===== config.mk =====
export PLATFORM = ihp-sg13g2
export DESIGN_NAME = tap_ctrl
export DESIGN_NICKNAME = d
export VERILOG_FILES = /design/src/rtl/tap_ctrl.sv
export SDC_FILE = /design/constraint.sdc
export NUM_CORES = 1
export LEC_CHECK = 0
export CORE_AREA = 25 25 88 91
export CTS_CLUSTER_SIZE = 8
export DETAILED_ROUTE_END_ITERATION = 12
export DIE_AREA = 0 0 113 116
export DONT_BUFFER_PORTS = 1
export GPL_ROUTABILITY_DRIVEN = 0
export GPL_TIMING_DRIVEN = 0
export MAX_ROUTING_LAYER = Metal4
export PLACE_DENSITY_LB_ADDON = 0.3
export SLEW_MARGIN = 40
export SYNTH_ARGS = -nofsm -noshare
export SYNTH_HDL_FRONTEND = slang
export SYNTH_SLANG_ARGS = --single-unit

===== constraint.sdc =====
create_clock -name TCK -period 1.6 [get_ports TCK]
set_input_delay 0.32 -clock TCK [delete_from_list [all_inputs] [get_ports TCK]]
set_output_delay 0.32 -clock TCK [all_outputs]
set_load 0.02 [all_outputs]

===== src/rtl/tap_ctrl.sv =====
// rtl/tap_ctrl.sv - IEEE 1149.1 TAP controller state machine with decoded scan strobes
// State codes follow the standard encoding so select can be taken straight from state[3].
module tap_ctrl (
  input  logic       TCK,
  input  logic       TRST,
  input  logic       TMS,
  output logic [3:0] state,
  output logic       tlr_reset,
  output logic       RunTestIdle,
  output logic       CaptureDR,
  output logic       ShiftDR,
  output logic       UpdateDR,
  output logic       CaptureIR,
  output logic       ShiftIR,
  output logic       UpdateIR,
  output logic       select,
  output logic       tdo_en
);

  typedef enum logic [3:0] {
    S_EX2DR = 4'h0,
    S_EX1DR = 4'h1,
    S_SHDR  = 4'h2,
    S_PAUDR = 4'h3,
    S_SELIR = 4'h4,
    S_UPDDR = 4'h5,
    S_CAPDR = 4'h6,
    S_SELDR = 4'h7,
    S_EX2IR = 4'h8,
    S_EX1IR = 4'h9,
    S_SHIR  = 4'hA,
    S_PAUIR = 4'hB,
    S_RTI   = 4'hC,
    S_UPDIR = 4'hD,
    S_CAPIR = 4'hE,
    S_TLR   = 4'hF
  } tap_state_t;

  tap_state_t r_state;
  logic       r_tdo_en;
  logic       w_shift;

  always_ff @(posedge TCK or negedge TRST) begin
    if (!TRST) begin
      r_state <= S_TLR;
    end else begin
      case (r_state)
        S_TLR:   r_state <= TMS ? S_TLR   : S_RTI;
        S_RTI:   r_state <= TMS ? S_SELDR : S_RTI;
        S_SELDR: r_state <= TMS ? S_SELIR : S_CAPDR;
        S_CAPDR: r_state <= TMS ? S_EX1DR : S_SHDR;
        S_SHDR:  r_state <= TMS ? S_EX1DR : S_SHDR;
        S_EX1DR: r_state <= TMS ? S_UPDDR : S_PAUDR;
        S_PAUDR: r_state <= TMS ? S_EX2DR : S_PAUDR;
        S_EX2DR: r_state <= TMS ? S_UPDDR : S_SHDR;
        S_UPDDR: r_state <= TMS ? S_SELDR : S_RTI;
        S_SELIR: r_state <= TMS ? S_TLR   : S_CAPIR;
        S_CAPIR: r_state <= TMS ? S_EX1IR : S_SHIR;
        S_SHIR:  r_state <= TMS ? S_EX1IR : S_SHIR;
        S_EX1IR: r_state <= TMS ? S_UPDIR : S_PAUIR;
        S_PAUIR: r_state <= TMS ? S_EX2IR : S_PAUIR;
        S_EX2IR: r_state <= TMS ? S_UPDIR : S_SHIR;
        S_UPDIR: r_state <= TMS ? S_SELDR : S_RTI;
        default: r_state <= S_TLR;
      endcase
    end
  end

  assign w_shift = (r_state == S_SHDR) || (r_state == S_SHIR);

  // TDO changes on the falling edge, so its enable follows half a period behind the state.
  always_ff @(negedge TCK or negedge TRST) begin
    if (!TRST) begin
      r_tdo_en <= 1'b0;
    end else begin
      r_tdo_en <= w_shift;
    end
  end

  assign state       = r_state;
  assign tlr_reset   = (r_state == S_TLR);
  assign RunTestIdle = (r_state == S_RTI);
  assign CaptureDR   = (r_state == S_CAPDR);
  assign ShiftDR     = (r_state == S_SHDR);
  assign UpdateDR    = (r_state == S_UPDDR);
  assign CaptureIR   = (r_state == S_CAPIR);
  assign ShiftIR     = (r_state == S_SHIR);
  assign UpdateIR    = (r_state == S_UPDIR);
  assign select      = r_state[3];
  assign tdo_en      = r_tdo_en;

endmodule


==> reports/qor_table.md, run 1 <==
| Metric | Value |
|---|---|
| Number of buffers between clock root and the deepest sink | 2 |
| Total wire length | 1720 microns |
| TritonCTS clock tree | built |
| Max-Slew Margin vs Limit | 0.812 |
| Post-route DRC | 0 |
| Max Clock Skew | 0.0342 ns |
| Number of standard cells after synthesis | 47 |
| Post-cts gate resize count | 0 |
| Inserted tap cell count | 0 |
| IR Drop Worst-Case VDD | 3.64 mV |
| Clock Sinks | 5 |
| Number of diodes | 0 |
| Filler Cells Inserted | 309 |
| Die outline height | 116 microns |
| Average cell area after synthesis | 13.9 sq um |
| Site Rows | 17 |
| Most frequent cell after synthesis | nor2_1 |
| Slew at the pin closest to its max-slew limit | 0.472 ns |
| Antenna violations before repair | 0 |
| Starting DRC count in detailed routing | 26 |
| Number of distinct library cells after synthesis | 16 |
| RSZ-0062 raised after global routing | no |
| Worst setup startpoint | tdo_en |
| Placed wire-length estimate after detailed placement | 1350 microns |
| Number of I/O port buffers | 0 |
| Hold buffer count at CTS | 0 |
| Startpoint type of the worst setup path | register |
| Post-Layout Cell Count | 55 |
| Num CTS Buffers | 3 |
| Primary FF master, synth | dfrbpq_1 |
| Maximum capacitance violations | 0 |
| Cell Pwr Density | 1050 nW/um^2 |
| Register clock-pin slew on the reported worst setup and hold paths | 0.05 ns |
| Worst setup path class | reg -> out |
| Synth-to-Final Area Change | 10.0% |
| Pin count of the biggest net entering global routing | 9 |
| Element type at the critical path end | primary output |
| Library cell used as clock root buffer | buf_2 |
| Result of the run | finished clean |
| Share of post-route cells with drive strength above 1 | 0.200 |
| Cells taking the most area after synthesis | dfrbpq_1, buf_8, nor2_1 |
| Cell area after synthesis | 653 sq um |
| Share of the synthesized area in the top cell type | 0.375 |
| Via count | 348 |
| Pins over their fanout limit | 0 |
| Total negative slack | 0 ns |
| Final net count | 59 |
| Max-slew violation count | 0 |
| Critical path data arrival time | 1.20 ns |
| Yosys top cell by area | dfrbpq_1 |
| FF-to-FF Start | state[0] |
| Area of the placeable core | 4010 sq um |
| Number of storage elements in the synthesis netlist | 5 |
| Total Die Area | 13100 sq um |
| Seq/Total Area, Yosys | 0.375 |
| Mapped Nets | 50 |
| Global-route wire length before repair | 2540 microns |
| Overflow after GRT | 0 |
| Number of H-tree levels | 1 |
| Num ports | 17 |
| Detailed-router iteration count before antenna repair | 4 |
| Startpoint of the worst hold path | TMS |
| Antenna viol nets, final | 0 |
| Starting Density | 0.163 |
| Fin. Hold Viols | 0 |
| Leakage power total | 205 nW |
| CP Max Fanout | 1 |
| Post-detailed-route wirelength per cell | 31.2 microns |
| Cell total after placement | 51 |
| Via density per instance | 6.33 |
| Number of global-route vias before repair | 339 |
| Clk Latency, worst-skew pair | 0.17 ns |
| Overall die width | 113 microns |
| GRT Total Usage | 0.0271 |
| Path category of the worst min-delay check | in -> reg |
| Most used standard cells in the synthesized netlist | nor2_1, nand2_1, dfrbpq_1, o21ai_1 |
| Yosys Warn Count | 1 |
| Required time worst endpoint | 1.28 ns |
| Final count of negative-setup-slack endpoints | 0 |
| Buffer count from post-CTS setup fixing | 0 |
==> layout make-up <==
cell class | count | area (sq um) | area share
Inverter | 4 | 23.6 | 0.0328
Sequential cell | 5 | 245 | 0.341
Buffer | 5 | 102 | 0.141
Timing Repair Buffer | 4 | 32.7 | 0.0455
Clock buffer | 3 | 27.2 | 0.0379
Clock inverter | 2 | 10.9 | 0.0152
Multi-Input combinational cell | 32 | 278 | 0.386
==> kinds of logic (layout without fill, tap and decap cells) <==
| group | count (synthesis) | count (layout) | synth area share |
|---|---|---|---|
| flip-flops | 5 | 5 | 0.375 |
| buffers and inverters | 10 | 18 | 0.200 |
| AO/OA/AOI/OAI | 7 | 7 | 0.106 |
| AND/OR/NAND/NOR | 25 | 25 | 0.319 |
==> power by group <==
group          switching, mW  total [mW]  internal (mW)
Clock                 0.0380      0.0789         0.0407
Sequential            0.0356       0.280          0.245
Combinational          0.232       0.397          0.165
==> sequential cells by signal (all words and copies together) (netlist names) <==
name    flops
state       4
tdo_en      1
==> layer usage <==
layer	up-vias	GRT usage	routed length, microns
Metal1	170	-	-
Metal2	168	0.0464	847
Metal3	10	0.0333	850
Metal4	0	0	19
Metal5	-	-	0
==> metrics by stage <==
step	instance area (sq um)	power, mW	hold WS (ns)	util	worst slack [ns]
finish	719	0.756	0.248	0.179	0.0833
global route	719	0.809	0.243	0.179	0.0309
CTS	715	0.759	0.247	0.178	0.0152
detailed placement	682	0.679	0.411	0.170	0.0105
global placement	653	0.656	0.373	0.163	0.215
floorplan	653	0.593	0.356	-	0.269
==> cells in the final DEF, fill, tap and decap left out, types with 2 or more instances in the layout <==
master    n
nand2b_1  2
buf_8     4
buf_1     3
o21ai_1   5
buf_2     5
inv_1     5
nor2_1    8
nor4_1    2
nor3_1    4
dfrbpq_1  5
nand2_1   6
==> final timing paths <==
check / endpoint / slack, ns / cells past startpoint
setup / recovery: tdo_en / 0.08 / 0
hold / removal: state[0] / 0.25 / 1
setup reg to reg: tdo_en / 0.08 / 4
hold reg to reg: state[0] / 0.42 / 3
max in group asynchronous: tdo_en / 0.54 / 0
min in group asynchronous: state[3] / 0.26 / 0
No activity file was read; power rests on OpenSTA's default activity.
==> run 2, diff against run 1 <==
--- a/config.mk
+++ b/config.mk
@@ -5,6 +5,7 @@
 export SDC_FILE = /design/constraint.sdc
 export NUM_CORES = 1
 export LEC_CHECK = 0
+export ABC_AREA = 1
 export CORE_AREA = 25 25 88 91
 export CTS_CLUSTER_SIZE = 8
 export DETAILED_ROUTE_END_ITERATION = 12
@@ -14,6 +15,7 @@
 export GPL_TIMING_DRIVEN = 0
 export MAX_ROUTING_LAYER = Metal4
 export PLACE_DENSITY_LB_ADDON = 0.3
+export SETUP_SLACK_MARGIN = 0.2
 export SLEW_MARGIN = 40
 export SYNTH_ARGS = -nofsm -noshare
 export SYNTH_HDL_FRONTEND = slang
==> reports/qor_table.md, run 2 <==
| Metric | Value | vs previous |
|---|---|---|
| Worst-case reg-to-reg path depth | 3 | -1 |
| Share of post-route cells with drive strength above 1 | 0.250 | +0.0500 |
| Antenna violations before repair | 0 | unchanged |
| Clock Sinks | 5 | unchanged |
| Seq/Total Area, Yosys | 0.388 | +0.0129 |
| GRT Total Usage | 0.0228 | -0.00432 |
| Number of diodes | 0 | unchanged |
| Clk Latency, worst-skew pair | 0.17 ns | about the same |
| Inserted tap cell count | 0 | unchanged |
| Site Rows | 17 | unchanged |
| Number of storage elements in the synthesis netlist | 5 | unchanged |
| Cell area after synthesis | 631 sq um | -3.3% |
| Fin. Hold Viols | 0 | unchanged |
| Detailed-router iteration count before antenna repair | 4 | unchanged |
| Element type at the critical path end | primary output |  |
| RSZ-0062 raised after global routing | yes |  |
| Most frequent cell after synthesis | nand2_1 |  |
| TritonCTS clock tree | built |  |
| Area of the placeable core | 4010 sq um | unchanged |
| Num CTS Buffers | 3 | unchanged |
| Path category of the worst min-delay check | in -> reg |  |
| Pin count of the biggest net entering global routing | 8 | -1 |
| Max-Slew Margin vs Limit | 0.872 | +0.0596 |
| Number of I/O port buffers | 0 | unchanged |
| Slew at the pin closest to its max-slew limit | 0.322 ns | -0.150 ns |
| Register clock-pin slew on the reported worst setup and hold paths | 0.03 ns | -0.02 ns |
| Number of global-route vias before repair | 309 | -8.8% |
| Yosys top cell by area | dfrbpq_1 |  |
| Share of the synthesized area in the top cell type | 0.388 | +0.0129 |
| Via density per instance | 5.55 | -12% |
| Worst setup path class | reg -> out |  |
| Reg2Reg Setup Slack | 0.27 ns | +0.19 ns |
| Total Die Area | 13100 sq um | unchanged |
| Total wire length | 1510 microns | -12% |
| Filler Cells Inserted | 307 | -0.65% |
| Startpoint type of the worst setup path | register |  |
| Average cell area after synthesis | 12.1 sq um | -13% |
| Total negative slack | 0 ns | unchanged |
| Placed wire-length estimate after detailed placement | 1270 microns | -5.7% |
| Starting DRC count in detailed routing | 17 | -35% |
| Synth-to-Final Area Change | 6.61% |  |
| Reg-to-reg critical path endpoint | tdo_en |  |
| Final net count | 60 | +1.7% |
| CP Max Fanout | 1 | unchanged |
| Top library cells by usage in the layout, fill and taps aside | nand2_1, inv_1, nor2_1 |  |
| Starting Density | 0.157 | -0.00543 |
| Number of buffers between clock root and the deepest sink | 2 | unchanged |
| Yosys Warn Count | 1 | unchanged |
| Number of H-tree levels | 1 | unchanged |
| Via count | 311 | -11% |
| Cell depth of the worst hold path | 1 | unchanged |
| Overall power after layout | 697 uW | -7.8% |
| Maximum capacitance violations | 0 | unchanged |
| Pins over their fanout limit | 0 | unchanged |
| Startpoint of the worst hold path | TMS |  |
| Cell Pwr Density | 1040 nW/um^2 | -1.6% |
| Global-route wire length before repair | 2270 microns | -11% |
| Result of the run | finished clean |  |
| Most common cell after layout, fill and taps aside | nand2_1 |  |
| IR Drop Worst-Case VDD | 1.37 mV | -63% |
| Critical path data arrival time | 1.18 ns | -0.02 ns |
| Antenna viol nets, final | 0 | unchanged |
| Num ports | 17 | unchanged |
| Worst Hold Endpoint | state[2] |  |
| Max-slew violation count | 0 | unchanged |
| Overall die width | 113 microns | unchanged |
| Most used standard cells in the synthesized netlist | nand2_1, inv_1, nor2_1 |  |
| Final count of negative-setup-slack endpoints | 0 | unchanged |
| FF-to-FF Start | state[1] |  |
| Die outline height | 116 microns | unchanged |
| Required time worst endpoint | 1.28 ns | about the same |
| Library cell used as clock root buffer | buf_2 |  |
| Post-route DRC | 0 | unchanged |
| Overflow after GRT | 0 | unchanged |
| Leakage power total | 208 nW | +1.3% |
| Cells taking the most area after synthesis | dfrbpq_1, nand2_1, nor2_1 |  |
| Post-detailed-route wirelength per cell | 26.9 microns | -14% |
| Primary FF master, synth | dfrbpq_1 |  |
| Number of standard cells after synthesis | 52 | +11% |
| Mapped Nets | 55 | +10% |
| Number of distinct library cells after synthesis | 15 | -1 |
| Number of flip-flops in the largest register | 4 | unchanged |
| Max Clock Skew | 0.0343 ns | +0.0000490 ns |
-- run 2: cell count changes after synthesis, sizes merged --
cell	delta
a21o	-1
nor4	-2
a21oi	+4
o21ai	-3
nor2	+1
nand2	+9
nand2b	-1
inv	+4
buf	-4
nor2b	-2
-- run 2: cell type report --
| class | instances | area (sq um) | share of cell area |
|---|---|---|---|
| multi-input combinational | 37 | 316 | 0.469 |
| sequential | 5 | 250 | 0.372 |
| inverter | 8 | 61.7 | 0.0916 |
| clock buffer | 3 | 27.2 | 0.0404 |
| clock inverter | 2 | 10.9 | 0.0162 |
| buffer | 1 | 7.26 | 0.0108 |
-- run 2: timing repair --
item	CTS	global route
endpoints found under the setup margin	2	2
gates resized for setup	2	2
hold buffers	0	0
setup buffers	0	0
-- run 2: through the flow --
| stage | hold WS (ns) | instances | util | worst slack, ns | instance area, sq um |
|---|---|---|---|---|---|
| after floorplan | 0.368 | 52 | - | 0.223 | 631 |
| after global routing | 0.256 | 56 | 0.168 | 0.0770 | 673 |
| after CTS | 0.264 | 56 | 0.167 | 0.0939 | 670 |
| after global placement | 0.414 | 52 | 0.157 | 0.133 | 631 |
| final | 0.265 | 56 | 0.168 | 0.101 | 673 |
| after detailed placement | 0.421 | 52 | 0.157 | 0.127 | 631 |
-- run 2: cell families after synthesis --
group	after synthesis	synth area share
DFF	5	0.388
and+or+nand+nor	30	0.391
buffers and inverters	10	0.118
AOI/OAI and AO/OA	7	0.103
-- run 2: power breakdown --
part	switching, mW	internal [mW]	total [mW]
clock network	0.0333	0.0405	0.0740
logic	0.210	0.0778	0.288
registers	0.0765	0.259	0.335
-- run 2: worst max path at each step --
| stage | start | endpoint | slack [ns] | depth (start not counted) |
|---|---|---|---|---|
| finish | tdo_en | tdo_en | 0.10 | 0 |
| CTS | tdo_en | tdo_en | 0.09 | 0 |
| floorplan | state[1] | tdo_en | 0.22 | 3 |
| global route | tdo_en | tdo_en | 0.08 | 0 |
| global placement | state[1] | tdo_en | 0.13 | 3 |
| detailed placement | state[1] | tdo_en | 0.13 | 3 |
-- run 2: layer usage --
metal	global-route usage	wire [microns]	up-vias
Metal1	-	-	174
Metal2	0.0415	900	137
Metal3	0.0260	605	0
Metal4	0	0	0
Metal5	-	0	-
==> run 3, diff against run 2 <==
--- a/config.mk
+++ b/config.mk
@@ -15,7 +15,8 @@
 export GPL_TIMING_DRIVEN = 0
 export MAX_ROUTING_LAYER = Metal4
 export PLACE_DENSITY_LB_ADDON = 0.3
-export SETUP_SLACK_MARGIN = 0.2
+export RECOVER_POWER = 25
+export SETUP_SLACK_MARGIN = 0.05
 export SLEW_MARGIN = 40
 export SYNTH_ARGS = -nofsm -noshare
 export SYNTH_HDL_FRONTEND = slang
==> reports/qor_table.md, run 3 (synthesis gave the netlist of run 2 again) <==
| Metric | Value | vs previous |
|---|---|---|
| Fin. Hold Viols | 0 | unchanged |
| Post-detailed-route wirelength per cell | 26.8 microns | -0.20% |
| Total negative slack | 0 ns | unchanged |
| Critical path data arrival time | 1.20 ns | +0.02 ns |
| Final net count | 60 | unchanged |
| Result of the run | finished clean |  |
| Leakage power total | 209 nW | +0.40% |
| Via density per instance | 5.57 | +0.32% |
| Via count | 312 | +0.32% |
| Antenna viol nets, final | 0 | unchanged |
| Final count of negative-setup-slack endpoints | 0 | unchanged |
| Post-route DRC | 0 | unchanged |
| Hold buffer count at CTS | 0 | unchanged |
| Detailed-router iteration count before antenna repair | 2 | -2 |
| Routed wl Metal4 | 0 microns | unchanged |
| Multi-input combinational cell area | 308 sq um | -2.3% |
| Register clock-pin slew on the reported worst setup and hold paths | 0.03 ns | about the same |
| Clock Sinks | 5 | unchanged |
| Overflow after GRT | 0 | unchanged |
| Cell depth of the worst hold path | 1 | unchanged |
| Num CTS Buffers | 3 | unchanged |
| Synth-to-Final Area Change | 4.60% |  |
| Share of post-route cells with drive strength above 1 | 0.161 | -0.0893 |
| Global-route wire length before repair | 2280 microns | +0.31% |
| Buffer count from post-CTS setup fixing | 0 | unchanged |
| Slew at the pin closest to its max-slew limit | 0.326 ns | +0.00364 ns |
| Startpoint type of the worst setup path | register |  |
| Max-Slew Margin vs Limit | 0.870 | -0.00145 |
| Number of diodes | 0 | unchanged |
| Inserted tap cell count | 0 | unchanged |
| CP Max Fanout | 1 | unchanged |
| Cell total after placement | 52 | unchanged |
| TritonCTS clock tree | built |  |
| Pins over their fanout limit | 0 | unchanged |
| Register Area | 245 sq um | -2.2% |
| Most common cell after layout, fill and taps aside | nand2_1 |  |
| Final Util | 0.165 | -0.00317 |
| Number of buffers between clock root and the deepest sink | 2 | unchanged |
| Maximum capacitance violations | 0 | unchanged |
| Clk Latency, worst-skew pair | 0.17 ns | about the same |
| Site Rows | 17 | unchanged |
| Top library cells by usage in the layout, fill and taps aside | nand2_1, inv_1, nor2_1 |  |
| Starting DRC count in detailed routing | 21 | +4 |
| Worst setup path class | reg -> out |  |
| Metal3 wire length | 599 microns | -0.99% |
| Post-Layout Cell Count | 56 | unchanged |
| Filler Cells Inserted | 307 | unchanged |
| Worst-case reg-to-reg path depth | 2 | -1 |
| Overall power after layout | 682 uW | -2.2% |
| Path category of the worst min-delay check | in -> reg |  |
| Wl on Metal2 | 903 microns | +0.33% |
| Max Clock Skew | 0.0342 ns | -0.000118 ns |
| Required time worst endpoint | 1.28 ns | about the same |
| Post-cts gate resize count | 0 | -2 |
| Total number of cells along the worst setup path | 0 | unchanged |
| Number of flip-flops in the largest register | 4 | unchanged |
| Number of H-tree levels | 1 | unchanged |
| Pin count of the biggest net entering global routing | 8 | unchanged |
| GRT Total Usage | 0.0228 | unchanged |
| Cell Pwr Density | 1030 nW/um^2 | -0.31% |
| Area of the placeable core | 4010 sq um | unchanged |
| Max-slew violation count | 0 | unchanged |
| Starting Density | 0.157 | unchanged |
| Die outline height | 116 microns | unchanged |
| Number of I/O port buffers | 0 | unchanged |
| Antenna violations before repair | 0 | unchanged |
| Total wire length | 1500 microns | -0.20% |
| IR Drop Worst-Case VDD | 1.98 mV | +45% |
| Overall die width | 113 microns | unchanged |
| Placed wire-length estimate after detailed placement | 1270 microns | unchanged |
| Num ports | 17 | unchanged |
| Element type at the critical path end | primary output |  |
| Number of global-route vias before repair | 311 | +0.65% |
| Library cell used as clock root buffer | buf_2 |  |
| Total Die Area | 13100 sq um | unchanged |
| RSZ-0062 raised after global routing | no |  |
==> run 3: layout make-up <==
class / instances / area share
clock buffer: 3 / 0.0412
clock inverter: 2 / 0.0165
multi-input combinational: 37 / 0.467
sequential: 5 / 0.371
buffer: 1 / 0.0110
inverter: 8 / 0.0934
==> run 3: where the power goes <==
group | switching, mW | internal, mW
clock network | 0.0334 | 0.0405
logic | 0.207 | 0.0752
registers | 0.0739 | 0.252
==> run 3: path summary, 6_finish.rpt <==
kind / startpoint / to / slack [ns]
max: tdo_en / tdo_en / 0.08
min: TMS / state[2] / 0.26
max reg2reg: state[0] / tdo_en / 0.15
min reg2reg: state[2] / state[2] / 0.41
max in group asynchronous: TRST / tdo_en / 0.54
min in group asynchronous: TRST / state[1] / 0.27
==> run 3: per-stage QoR <==
step	setup slack [ns]	area (sq um)	hold slack (ns)
3_3_place_gp	0.133	631	0.414
3_5_place_dp	0.127	631	0.421
5_1_grt	0.0546	660	0.256
6_report	0.0820	660	0.264
2_1_floorplan	0.223	631	0.368
4_1_cts	0.0728	664	0.264
==> run 3: routing by layer <==
metal,vias up,GRT usage,part of all wire
Metal1,175,-,-
Metal2,137,0.0415,0.60
Metal3,0,0.0260,0.40
Metal4,0,0,0
Metal5,-,-,0
